==> src/rtl/clk_div_multi_pkg.sv <==
// Shared types and elaboration helpers for the multi-channel clock divider.
package clk_div_multi_pkg;

    typedef enum logic [0:0] {
        PARK = 1'b0,
        RUN  = 1'b1
    } ch_state_t;

    // Channel-select width; a single channel still gets a 1-bit select.
    function automatic int unsigned ch_w(input int unsigned n);
        return (n <= 32'd2) ? 32'd1 : unsigned'($clog2(n));
    endfunction

    function automatic int unsigned div_rst(input int unsigned freq_clk,
                                            input int unsigned freq_out);
        return freq_clk / freq_out / 32'd2;
    endfunction

endpackage

==> src/rtl/clk_div_ch.sv <==
// One divider channel: shadow/active half-period, down-counter, PARK/RUN state
// and registered clock, rise and fall strobes.
module clk_div_ch
    import clk_div_multi_pkg::*;
#(
    parameter int unsigned DIV_W   = 16,
    parameter int unsigned DIV_RST = 4
) (
    input  logic             clk_in,
    input  logic             aclr_n,
    input  logic             wr_i,
    input  logic [DIV_W-1:0] wr_div_i,
    input  logic             en_i,
    input  logic             sync_i,
    output logic             clk_out_o,
    output logic             rise_tick_o,
    output logic             fall_tick_o
);

    typedef logic [DIV_W-1:0] div_t;

    localparam div_t DivRst = div_t'(DIV_RST);
    localparam div_t DivOne = div_t'(1);

    ch_state_t state_q;
    div_t      cnt_q;
    div_t      shadow_q;
    div_t      active_q;
    logic      out_q;
    logic      rise_q;
    logic      fall_q;

    always_ff @(posedge clk_in or negedge aclr_n) begin
        if (!aclr_n) begin
            state_q  <= PARK;
            cnt_q    <= '0;
            shadow_q <= DivRst;
            active_q <= DivRst;
            out_q    <= 1'b0;
            rise_q   <= 1'b0;
            fall_q   <= 1'b0;
        end else begin
            rise_q <= 1'b0;
            fall_q <= 1'b0;
            // Shadow is only read from its register, so a write never bypasses
            // into a boundary happening on the same edge.
            if (wr_i) begin
                shadow_q <= (wr_div_i == '0) ? DivOne : wr_div_i;
            end
            if (sync_i) begin
                state_q <= PARK;
                out_q   <= 1'b0;
                cnt_q   <= '0;
            end else begin
                unique case (state_q)
                    PARK: begin
                        out_q <= 1'b0;
                        cnt_q <= '0;
                        if (en_i) begin
                            state_q  <= RUN;
                            active_q <= shadow_q;
                            cnt_q    <= shadow_q - DivOne;
                            out_q    <= 1'b1;
                            rise_q   <= 1'b1;
                        end
                    end
                    RUN: begin
                        if (cnt_q != '0) begin
                            cnt_q <= cnt_q - DivOne;
                        end else if (out_q) begin
                            out_q  <= 1'b0;
                            fall_q <= 1'b1;
                            if (!en_i) begin
                                state_q <= PARK;
                                cnt_q   <= '0;
                            end else begin
                                cnt_q <= active_q - DivOne;
                            end
                        end else if (!en_i) begin
                            state_q <= PARK;
                        end else begin
                            active_q <= shadow_q;
                            cnt_q    <= shadow_q - DivOne;
                            out_q    <= 1'b1;
                            rise_q   <= 1'b1;
                        end
                    end
                    default: state_q <= PARK;
                endcase
            end
        end
    end

    assign clk_out_o   = out_q;
    assign rise_tick_o = rise_q;
    assign fall_tick_o = fall_q;

endmodule

==> src/rtl/clk_div_multi.sv <==
// N_CH independent 50%-duty dividers with runtime half-period writes,
// per-channel enable and a global phase restart.
module clk_div_multi
    import clk_div_multi_pkg::*;
#(
    parameter  int unsigned FREQ_CLK = 2_000_000,
    parameter  int unsigned FREQ_OUT = 250_000,
    parameter  int unsigned N_CH     = 4,
    parameter  int unsigned DIV_W    = 16,
    localparam int unsigned CH_W     = ch_w(N_CH)
) (
    input  logic             clk_in,
    input  logic             aclr_n,
    input  logic             wr_en,
    input  logic [CH_W-1:0]  wr_ch,
    input  logic [DIV_W-1:0] wr_div,
    input  logic [N_CH-1:0]  ch_en,
    input  logic             sync,
    output logic [N_CH-1:0]  clk_out,
    output logic [N_CH-1:0]  rise_tick,
    output logic [N_CH-1:0]  fall_tick
);

    localparam int unsigned DIV_RST = div_rst(FREQ_CLK, FREQ_OUT);

    logic [N_CH-1:0] wr_sel;

    for (genvar i = 0; i < N_CH; i++) begin : g_ch
        // Out-of-range selects match no channel and are dropped.
        assign wr_sel[i] = wr_en && (int'(wr_ch) == i);

        clk_div_ch #(
            .DIV_W   (DIV_W),
            .DIV_RST (DIV_RST)
        ) u_ch (
            .clk_in      (clk_in),
            .aclr_n      (aclr_n),
            .wr_i        (wr_sel[i]),
            .wr_div_i    (wr_div),
            .en_i        (ch_en[i]),
            .sync_i      (sync),
            .clk_out_o   (clk_out[i]),
            .rise_tick_o (rise_tick[i]),
            .fall_tick_o (fall_tick[i])
        );
    end

endmodule

==> config.mk <==
export PLATFORM = asap7
export DESIGN_NAME = clk_div_multi
export DESIGN_NICKNAME = d
export VERILOG_FILES = /design/src/rtl/clk_div_multi_pkg.sv /design/src/rtl/clk_div_ch.sv /design/src/rtl/clk_div_multi.sv
export SDC_FILE = /design/constraint.sdc
export NUM_CORES = 1
export LEC_CHECK = 0
export BUFFER_PORTS_ARGS = -buffer_cell BUFx2_ASAP7_75t_R
export CORE_MARGIN = 1.5
export CORE_UTILIZATION = 56
export CORNER = BC
export DETAILED_ROUTE_END_ITERATION = 10
export PLACE_DENSITY = 0.75
export SYNTH_ARGS = -nofsm -noshare
export SYNTH_HDL_FRONTEND = slang
export SYNTH_SLANG_ARGS = --single-unit
==> constraint.sdc <==
# times in ps, capacitances in fF
create_clock -name clk_in -period 477 [get_ports clk_in]
set_input_delay 47.7 -clock clk_in [delete_from_list [all_inputs] [get_ports clk_in]]
set_output_delay 47.7 -clock clk_in [all_outputs]
set_load 0.5 [all_outputs]
; ---- Word-level counts from Yosys, hierarchy flattened
; Cells that the tools add are included.
[totals]
output_inout_bits = 12
inputBits = 26
wordCells = 183
register_bits = 208
[classes]
mux = 105
add_sub_neg = 12
reduce_logical = 14
n_bitwise = 5
eq_ne = 19
[op_table]
columns = cell, count
row1 = two-way mux 16 bit, 37
row2 = one-hot mux 16 bit (2 select lines), 8
row3 = subtractor 16 x 1 -> 16 bit (second input constant), 12
row4 = nonzero test 16 bit, 4
row5 = two-way mux 1 bit, 48
row6 = one-hot mux 1 bit (2 select lines), 12
row7 = != test 5 bit (second input constant), 4
row8 = zero test 16 bit, 1
row9 = != test 2 bit (second input constant), 8
row10 = != test 3 bit (second input constant), 4
row11 = AND reduction 3 bit, 4
row12 = inverter 1 bit, 5
row13 = == test 2 bit (second input constant), 2
row14 = logical AND 1 bit, 4
row15 = == test 2 x 1 -> 1 bit (second input constant), 1
row16 = zero test 2 bit, 1

; ---- Longest topological paths before layout
; Gate-level depths: netlist of run 1.
[depth]
ltp_word = 6
depth_mapped = 9
depth_no_buf = 8

; ---- Modules after synthesis
; Synthesis of run 1 repeated with hierarchy kept, for this count alone.
[unflattened]
hier_cells = 1331
area_unflattened_um2 = 199.352
[modules_own_cells]
columns = module, seq_area_each_um2, instances, cells_per_inst, area_each_um2
row1 = clk_div_ch (g_ch[0].u_ch ...), 19.712, 3, 329, 49.499
row2 = clk_div_ch (g_ch[3].u_ch), 19.712, 1, 338, 50.345
row3 = clk_div_multi, 0.000, 1, 6, 0.510

; ---- Least setup slack after synthesis of run 1
; No wires, ideal clock.
[synth_path]
path_kind = register to register
from = reg g_ch[0].u_ch.cnt_q[0]
to = reg g_ch[0].u_ch.out_q
synth_period_minus_slack_ps = 239.4
arrival_ps = 224.8
required_time_ps = 462.4
setup_slack_ps = 237.6
path_buffers = 1
setup_ps = 14.6
path_stages_with_launch = 8
cell_sequence = DFFASRHQNx1 > AND5x2 > AND5x2 > AND3x1 > OAI21x1 > INVx4 > BUFx12f > OR2x2
[synth_via]
elab_chain_len = 2
[synth_lines]
columns = item, line_no
row1 = "start, declared", clk_div_ch.sv:26  ; div_t cnt_q;
row2 = "start signal, assigned", clk_div_ch.sv:62  ; cnt_q <= shadow_q - DivOne;
row3 = "start signal, assigned", clk_div_ch.sv:69  ; cnt_q <= cnt_q - DivOne;
row4 = "start signal, assigned", clk_div_ch.sv:77  ; cnt_q <= active_q - DivOne;
row5 = nonzero test 16 bit, clk_div_ch.sv:68  ; if (cnt_q != '0) begin
row6 = != test 3 bit (no line), -
row7 = "end signal, assigned", clk_div_ch.sv:63  ; out_q <= 1'b1;
row8 = "end signal, assigned", clk_div_ch.sv:71  ; out_q <= 1'b0;
row9 = "end signal, assigned", clk_div_ch.sv:84  ; out_q <= 1'b1;
row10 = "end, declared", clk_div_ch.sv:29  ; logic out_q;
; No other way between the ends.
; A chain may end at the register's enable or synchronous reset.

; ---- Worst setup path in the final report of run 1
[layout_path]
from = reg g_ch[2].u_ch.cnt_q[5]
to = reg g_ch[2].u_ch.active_q[10]
[layout_via]
elab_chain_len = 3
[layout_lines]
columns = item, line_no
row1 = "start, declared", clk_div_ch.sv:26
row2 = "start signal, assigned", clk_div_ch.sv:62
row3 = "start signal, assigned", clk_div_ch.sv:69
row4 = "start signal, assigned", clk_div_ch.sv:77
row5 = nonzero test 16 bit, clk_div_ch.sv:68
row6 = != test 2 bit (no line), -
row7 = AND reduction 3 bit (no line), -
row8 = "end signal, assigned", clk_div_ch.sv:38  ; active_q <= DivRst;
row9 = "end signal, assigned", clk_div_ch.sv:61  ; active_q <= shadow_q;
row10 = "end signal, assigned", clk_div_ch.sv:82  ; active_q <= shadow_q;
row11 = "end, declared", clk_div_ch.sv:28  ; div_t active_q;
; No other way between the ends.

==> results.toml, run 1 <==
[finish]
fin_nets = 1574
fillCellCount = 1818
final_cell_mix = "DFFASRHQNx1 (208), TIEHIx1 (208), AND3x1 (166)"
area_delta_synth_final_pct = 8.37
fin_cells = 1698
drive_gt1_frac = 0.286
antenna-diode-count = 0

[cts]
cts_buffers = 24
root_buffer = "BUFx4"
clockBufferDepth = 3
path_clk_slew_ps = 13
ctsResizeCount = 0
cts_setup_buffers = 0
cts.sinks = 208
tritoncts = "built"
cts.htree.levels = 1
worstSkewPairLatency_ps = 72

[setup_path]
path_class = "flip-flop to flip-flop"
cp.arrival_ps = 369
path_buf_inv = 0
worst_path_max_delay_cell = "NAND2x1"
cp_max_fo = 20
cp-end-kind = "flip-flop"
max_stage_delay_ps = 68
cp-start-kind = "flip-flop"
critPathRequiredTime_ps = 533
path_delay_family = "simple AND/OR/NAND/NOR gates"
path_cells = "AND4x1 -> AND5x1 -> AO21x1 -> NAND2x1 -> NAND2x1 -> OA21x2"
path_common_cell = "NAND2x1"

[floorplanning]
rows = 69
die_h_um = 21.8
core_um2 = 350
die_x_um = 21.8
initial_core_util = 0.566
die-area_um2 = 476
ioPinCount = 38

[placement]
dp_hpwl_mm = 2.86
placedCellCount = 1644
port_buffers = 37
gp_congestion = 0.595

[outcome]
outcome = "finished with violations"
violations = "hold timing"

[route]
via_per_inst = 7.98
routed_wl_mm = 3.91
antenna_left = 0
dr.pass1.iters = 4
vias = 13500
drc = 0
drt_iter0_drc = 435
wl_per_cell_um = 2.30

[power_and_ir_drop]
switching_power_w = 0.000773
combinationalPowerShare = 0.354
power.leakage_nw = 115
finalPower_w = 0.00230
vdd_drop_max_mv = 2.79
power.internal_w = 0.00152
p_per_area_nw_per_um2 = 10700
p_clk_frac = 0.239
swShare = 0.336
pwr-share-seq = 0.407

[sta]
min_period_ps = 312
period_share = 0.655
rsz0062_at_grt = "no"
finalMaxSlewViolations = 0
hold_ws_ps = -2.81
setup_tns_ps = 0
worst_pin_slew_ps = 279
timing.fmax_mhz = 3200
finalSetupViolations = 0
skew_ps = 5.35
relSlewSlack = 0.129
hold_violations = 1

[synth]
ys_seq_area_frac = 0.398
postSynthCellCount = 1347
ys_types = 37
synth-seq-cells = 208
avgSynthCellArea_um2 = 0.147
yosys_warnings = 1
synth_ff_type = "DFFASRHQNx1"
syn-cell-area_um2 = 198
async_reset_ff_frac = 1.00

[global_routing]
grt_pass1_vias = 12000
overflow = 0
grt.total_usage = 0.0969
grt_max_degree = 94
grt_pass1_wl_mm = 6.24

[min_path]
hp-class = "input pin to asynchronous set/reset pin"

[run]
cap_viol_max_count = 0
## area by class of cell
cell class / count / area, µm² / share of cell area
clock buffer: 38 / 6.09 / 0.0284
tie: 208 / 9.10 / 0.0424
multi-input combinational: 1014 / 111 / 0.516
timing repair buffer: 57 / 4.24 / 0.0198
sequential: 208 / 78.8 / 0.367
inverter: 35 / 1.57 / 0.00733
tap: 138 / 4.02 / 0.0187
## synth_stat cells (11+ instances only)
cell           n  share of area
AO21x1       144          0.064
AND2x2        97          0.043
AO221x1       39          0.029
AO22x1        17          0.011
DFFASRHQNx1  208           0.40
OA21x2        51          0.026
BUFx2         82          0.030
AND4x1        56          0.029
NOR2x1        71          0.031
XNOR2x2      147           0.12
AND5x1        25          0.015
INVx1         34         0.0075
AND2x4        11         0.0081
AOI21x1       81          0.048
AND3x1       166          0.073
AO32x1        12         0.0071
OR2x2         15         0.0066
OA211x2       14         0.0082
NAND2x1       29          0.013
## routing by layer
metal / wire length (µm) / up-vias / track usage
M5: 83 / 0 / 0.0157
M6: 0 / 0 / 0
M1: - / 5031 / -
M7: 0 / - / 0
M3: 1920 / 882 / 0.195
M2: 1480 / 7560 / 0.245
M4: 426 / 70 / 0.0173
## power by group through the flow
stage                     Combinational, W  Sequential [W]  Clock (W)
after floorplan                   0.000773        0.000880          0
after global placement            0.000797        0.000941          0
after detailed placement          0.000802        0.000944          0
after CTS                         0.000808        0.000933   0.000553
after global routing              0.000845        0.000948   0.000577
final                             0.000813        0.000934   0.000550
## what timing repair did
| item | CTS | global route |
|---|---|---|
| endpoints found under the hold margin | 53 | 5 |
| hold buffers | 15 | 1 |
| endpoints found under the setup margin | 0 | 0 |
## metrics by stage
stage	util	cell area (µm²)	worst slack (ps)
floorplan	-	207	238
global placement	0.593	208	163
detailed placement	0.593	208	157
CTS	0.613	215	170
global route	0.614	215	157
finish	0.614	215	165
## final timing paths
check                                               start  slack, ps  cells past startpoint                        end
max in group asynchronous                          aclr_n        320                      3   g_ch[1].u_ch.active_q[4]
worst max register to register      g_ch[2].u_ch.cnt_q[5]        165                      6  g_ch[2].u_ch.active_q[10]
worst min-delay path                               aclr_n         -3                      2      g_ch[3].u_ch.cnt_q[2]
min in group clk_in                             wr_div[9]          8                      3   g_ch[0].u_ch.shadow_q[9]
worst min register to register  g_ch[1].u_ch.active_q[15]         43                      1  g_ch[1].u_ch.active_q[15]
worst max-delay path                g_ch[2].u_ch.cnt_q[5]        165                      6  g_ch[2].u_ch.active_q[10]
## flip-flops by register name (all words and copies together) (netlist names)
name	count
g_ch.u_ch.cnt_q	64
g_ch.u_ch.clk_out_o	4
g_ch.u_ch.fall_tick_o	4
g_ch.u_ch.rise_tick_o	4
g_ch.u_ch.active_q	64
g_ch.u_ch.shadow_q	64
g_ch.u_ch.state_q	4
## kinds of logic (layout without fill, tap and decap cells)
kind of cell,Yosys count,after routing,synth area share
buffers and inverters,124,130,0.0424
DFF,208,208,0.398
xor gates and xnor gates,151,151,0.122
AOI/OAI and AO/OA,363,363,0.197
and+or+nand+nor,500,500,0.240
other,1,208,0.000221
Power figures use the tool's default switching activity.
==> run 2: changes to the inputs <==
- PLACE_DENSITY: 0.75 -> 0.78
- clock period: 477 -> 260 ps (I/O delays scaled with it)
==> results.toml, run 2 (synthesis results as in run 1) <==
[floorplanning]
die_h_um = 21.8
die-area_um2 = 476
initial_core_util = 0.566
core_um2 = 350
ioPinCount = 38
rows = 69
die_x_um = 21.8

[sta]
hold_violations = 0
skew_ps = 6.29
finalMaxSlewViolations = 0
period_share = 0.957
timing.fmax_mhz = 4020
relSlewSlack = 0.555
worst_pin_slew_ps = 142
hold_ws_ps = 6.49
min_period_ps = 249
fin_ws_ps = 11.3
finalSetupViolations = 0
rsz0062_at_grt = "no"
setup_tns_ps = 0

[route]
drc = 0
drt_iter0_drc = 487
routed_wl_mm = 4.16
wl_per_cell_um = 2.25
vias = 14100
dr.pass1.iters = 4
via_per_inst = 7.67
antenna_left = 0

[power_and_ir_drop]
swShare = 0.330
power.internal_w = 0.00298
finalPower_w = 0.00444
vdd_drop_max_mv = 5.57
combinationalPowerShare = 0.385
p_clk_frac = 0.251
switching_power_w = 0.00146
pwr-share-seq = 0.364
p_per_area_nw_per_um2 = 19500
power.leakage_nw = 126

[cts]
tritoncts = "built"
hold_buffers = 68
worstSkewPairLatency_ps = 75
cts.htree.levels = 1
cts_buffers = 26
clockBufferDepth = 3
root_buffer = "BUFx4"
ctsResizeCount = 0
cts_setup_buffers = 0
cts.sinks = 208
path_clk_slew_ps = 12

[finish]
largestRegisters = "g_ch.u_ch.active_q: 64 flops, g_ch.u_ch.cnt_q: 64 flops, g_ch.u_ch.shadow_q: 64 flops"
antenna-diode-count = 0
final_cell_mix = "DFFASRHQNx1 (208), TIEHIx1 (208), AND3x1 (166)"
fin_nets = 1715
fin_area_um2 = 227
area_delta_synth_final_pct = 14.6
fillCellCount = 1758
drive_gt1_frac = 0.347

[setup_path]
reg2reg_to = "g_ch[0].u_ch.cnt_q[14]"
cp.arrival_ps = 321
regToRegSetupSlack_ps = 11
worstRegToRegCells = 6
path_class = "flip-flop to flip-flop"
cp-end-kind = "flip-flop"
cp_max_fo = 10
critPathRequiredTime_ps = 332
rr_startpoint = "g_ch[0].u_ch.cnt_q[8]"
cp-start-kind = "flip-flop"

[min_path]
hp-start = "ch_en[1]"
holdPathStages = 4
hp-class = "input pin to flip-flop"
min_to = "g_ch[1].u_ch.cnt_q[8]"

[run]
cap_viol_max_count = 0

[placement]
pre_cts_ws_ps = 15.7
gp_congestion = 0.586
dp_hpwl_mm = 2.93
placed_cell_area_um2 = 215
port_buffers = 37

[global_routing]
grt_pass1_wl_mm = 6.57
grt_pass1_vias = 12700
grt_max_degree = 36
overflow = 0
grt.total_usage = 0.103

[outcome]
outcome = "finished, final reports clean"
-- run 2: cell types whose count changed in the layout (fill, tap and decap cells not counted) --
cell	delta
BUFx6f	+2
BUFx3	+80
BUFx8	+6
BUFx12	-1
INVx3	+1
BUFx2	+58
-- run 2: metrics by stage --
stage	utilization	instances
4_1_cts	0.648	1839
5_1_grt	0.649	1844
2_1_floorplan	-	1554
3_3_place_gp	0.614	1726
3_5_place_dp	0.614	1726
6_report	0.649	1844
-- run 2: power by group through the flow --
stage / sequential [W] / combinational, W / clock [W]
final: 0.00162 / 0.00171 / 0.00111
after global routing: 0.00164 / 0.00178 / 0.00117
after CTS: 0.00161 / 0.00170 / 0.00112
after detailed placement: 0.00164 / 0.00166 / 0
after global placement: 0.00163 / 0.00165 / 0
after floorplan: 0.00161 / 0.00142 / 0
-- run 2: layout make-up --
cell class              count  area (µm²)  area share
multi-input cells        1014         111       0.488
inverters                  35        1.57     0.00693
tie cells                 208        9.10      0.0400
well taps                 138        4.02      0.0177
flip-flops and latches    208        78.8       0.347
clock inverters             1      0.0729    0.000321
clock buffers              44        6.98      0.0307
repair buffers            196        15.7      0.0690
-- run 2: worst max-delay path by stage --
stage,end,cells past startpoint,from
after floorplan,g_ch[0].u_ch.clk_out_o,7,g_ch[0].u_ch.cnt_q[0]
after global placement,g_ch[0].u_ch.cnt_q[14],6,g_ch[0].u_ch.cnt_q[10]
after detailed placement,g_ch[0].u_ch.cnt_q[14],6,g_ch[0].u_ch.cnt_q[8]
after CTS,g_ch[0].u_ch.cnt_q[14],6,g_ch[0].u_ch.cnt_q[8]
after global routing,g_ch[0].u_ch.cnt_q[14],6,g_ch[0].u_ch.cnt_q[8]
final,g_ch[0].u_ch.cnt_q[14],6,g_ch[0].u_ch.cnt_q[8]
-- run 2: critical path, stage by stage, from the launching register on --
cell         delay [ps]
DFFASRHQNx1          50
AND4x1               35
AND5x2               36
NAND2x2              14
OR5x1                55
OA211x2              38
OA21x2               13
-- run 2: routing by layer --
metal | global-route usage | wire length (µm) | up-vias
M1 | - | - | 5318
M2 | 0.243 | 1430 | 7813
M3 | 0.218 | 2110 | 912
M4 | 0.0218 | 509 | 96
M5 | 0.0196 | 99 | 4
M6 | 0 | 4 | 0
M7 | 0 | 0 | -
==> run 3: changes to the inputs <==
- BUFFER_PORTS_ARGS: -buffer_cell BUFx2_ASAP7_75t_R -> -buffer_cell BUFx4_ASAP7_75t_R
==> results.toml, run 3 (synthesis results as in run 1) <==
[cts]
ctsResizeCount = 0
cts.sinks = 208
clockBufferDepth = 3
tritoncts = "built"
cts.htree.levels = 1
worstSkewPairLatency_ps = 72
cts_buffers = 24
path_clk_slew_ps = 12
root_buffer = "BUFx4"

[power_and_ir_drop]
pwr-share-seq = 0.379
p_clk_frac = 0.228
combinationalPowerShare = 0.392
switching_power_w = 0.00144
power.leakage_nw = 124
vdd_drop_max_mv = 5.59
swShare = 0.336
power.internal_w = 0.00284
p_per_area_nw_per_um2 = 19100

[finish]
drive_gt1_frac = 0.331
regArea_um2 = 78.8
fin_area_um2 = 224
antenna-diode-count = 0
area_delta_synth_final_pct = 13.2
fillCellCount = 1732
fin_nets = 1675
multi_input_area_um2 = 111
largestRegisters = "g_ch.u_ch.active_q: 64 flops, g_ch.u_ch.cnt_q: 64 flops, g_ch.u_ch.shadow_q: 64 flops"
final_cell_mix = "DFFASRHQNx1 (208), TIEHIx1 (208), AND3x1 (166)"

[route]
via_per_inst = 7.82
routed_wl_mm = 4.10
wl_m4_um = 494
drc = 0
wl_per_cell_um = 2.28
route.m3.wl_mm = 2.11
dr.pass1.iters = 4
vias = 14100
antenna_left = 0
m2_length_mm = 1.41
drt_iter0_drc = 459

[global_routing]
grt_max_degree = 36
grt_pass1_vias = 12300
overflow = 0
grt_pass1_wl_mm = 6.40
grt.total_usage = 0.101

[setup_path]
endpoint = "g_ch[0].u_ch.cnt_q[14]"
reg2reg_to = "g_ch[0].u_ch.cnt_q[14]"
startpoint = "g_ch[0].u_ch.cnt_q[7]"
cp_max_fo = 10
worstRegToRegCells = 6
regToRegSetupSlack_ps = 6
cp-start-kind = "flip-flop"
path_class = "flip-flop to flip-flop"
rr_startpoint = "g_ch[0].u_ch.cnt_q[7]"
cp.arrival_ps = 323
critPathRequiredTime_ps = 328
cp-end-kind = "flip-flop"

[sta]
relSlewSlack = 0.565
skew_ps = 4.73
hold_violations = 0
min_period_ps = 254
finalMaxSlewViolations = 0
period_share = 0.978
setup_tns_ps = 0
rsz0062_at_grt = "no"
timing.fmax_mhz = 3930
worst_pin_slew_ps = 139
finalSetupViolations = 0

[floorplanning]
ioPinCount = 38
initial_core_util = 0.566
die_h_um = 21.8
rows = 69
core_um2 = 350
die-area_um2 = 476
die_x_um = 21.8

[placement]
placed_cell_area_um2 = 215
port_buffers = 37
dp_hpwl_mm = 2.93
gp_congestion = 0.583

[outcome]
outcome = "finished, final reports clean"

[min_path]
hp-class = "input pin to asynchronous set/reset pin"

[run]
cap_viol_max_count = 0
-- run 3: worst min path at each step --
stage / cells past startpoint / slack, ps / to / start
2_1_floorplan: 0 / 0.2 / g_ch[0].u_ch.active_q[2] / aclr_n
3_3_place_gp: 1 / 42 / g_ch[1].u_ch.active_q[15] / g_ch[1].u_ch.active_q[15]
3_5_place_dp: 1 / 42 / g_ch[3].u_ch.fall_tick_o / aclr_n
4_1_cts: 4 / 0.01 / g_ch[3].u_ch.fall_tick_o / sync
5_1_grt: 5 / 0.06 / g_ch[3].u_ch.shadow_q[0] / wr_div[0]
6_report: 4 / 4 / g_ch[2].u_ch.shadow_q[2] / aclr_n
-- run 3: per-layer routing --
layer,track usage,part of all wire,up-vias
M5,0.0144,0.020,0
M4,0.0208,0.12,85
M7,0,0,-
M1,-,-,5237
M3,0.218,0.51,927
M6,0,0,0
M2,0.235,0.34,7846
-- run 3: worst max-delay path, cell delays in order (launching register included) --
cell	delay, ps
DFFASRHQNx1	53
AND4x1	37
AND5x2	37
NAND2x2	15
OR5x1	55
OA211x2	38
OA21x2	13
-- run 3: layout make-up --
cell class | instances | share of cell area
inverters | 35 | 0.00702
flip-flops and latches | 208 | 0.351
repair buffers | 158 | 0.0621
multi-input cells | 1014 | 0.494
tie cells | 208 | 0.0405
clock buffers | 42 | 0.0266
well taps | 138 | 0.0179
-- run 3: what timing repair did --
| item | in CTS | in global routing |
|---|---|---|
| setup buffers | 0 | 0 |
| hold buffers | 40 | 1 |
| hold endpoints to repair | 112 | 1 |
-- run 3: power by group through the flow --
stage                     logic [W]  clock network (W)  registers (W)
after floorplan             0.00142                  0        0.00161
after global placement      0.00163                  0        0.00164
after detailed placement    0.00165                  0        0.00164
after CTS                   0.00167           0.000983        0.00162
after global routing        0.00174            0.00102        0.00164
final                       0.00168           0.000977        0.00162
-- run 3: per-stage QoR --
step           utilization  setup slack [ps]  hold slack, ps  cells  power (W)
6_report             0.641              5.66            3.78   1803    0.00428
5_1_grt              0.641              3.75          0.0593   1803    0.00440
4_1_cts              0.641              9.86          0.0126   1802    0.00428
3_5_place_dp         0.615              10.7            41.8   1720    0.00329
3_3_place_gp         0.615              13.9            41.5   1720    0.00327
2_1_floorplan            -              20.6           0.208   1554    0.00303
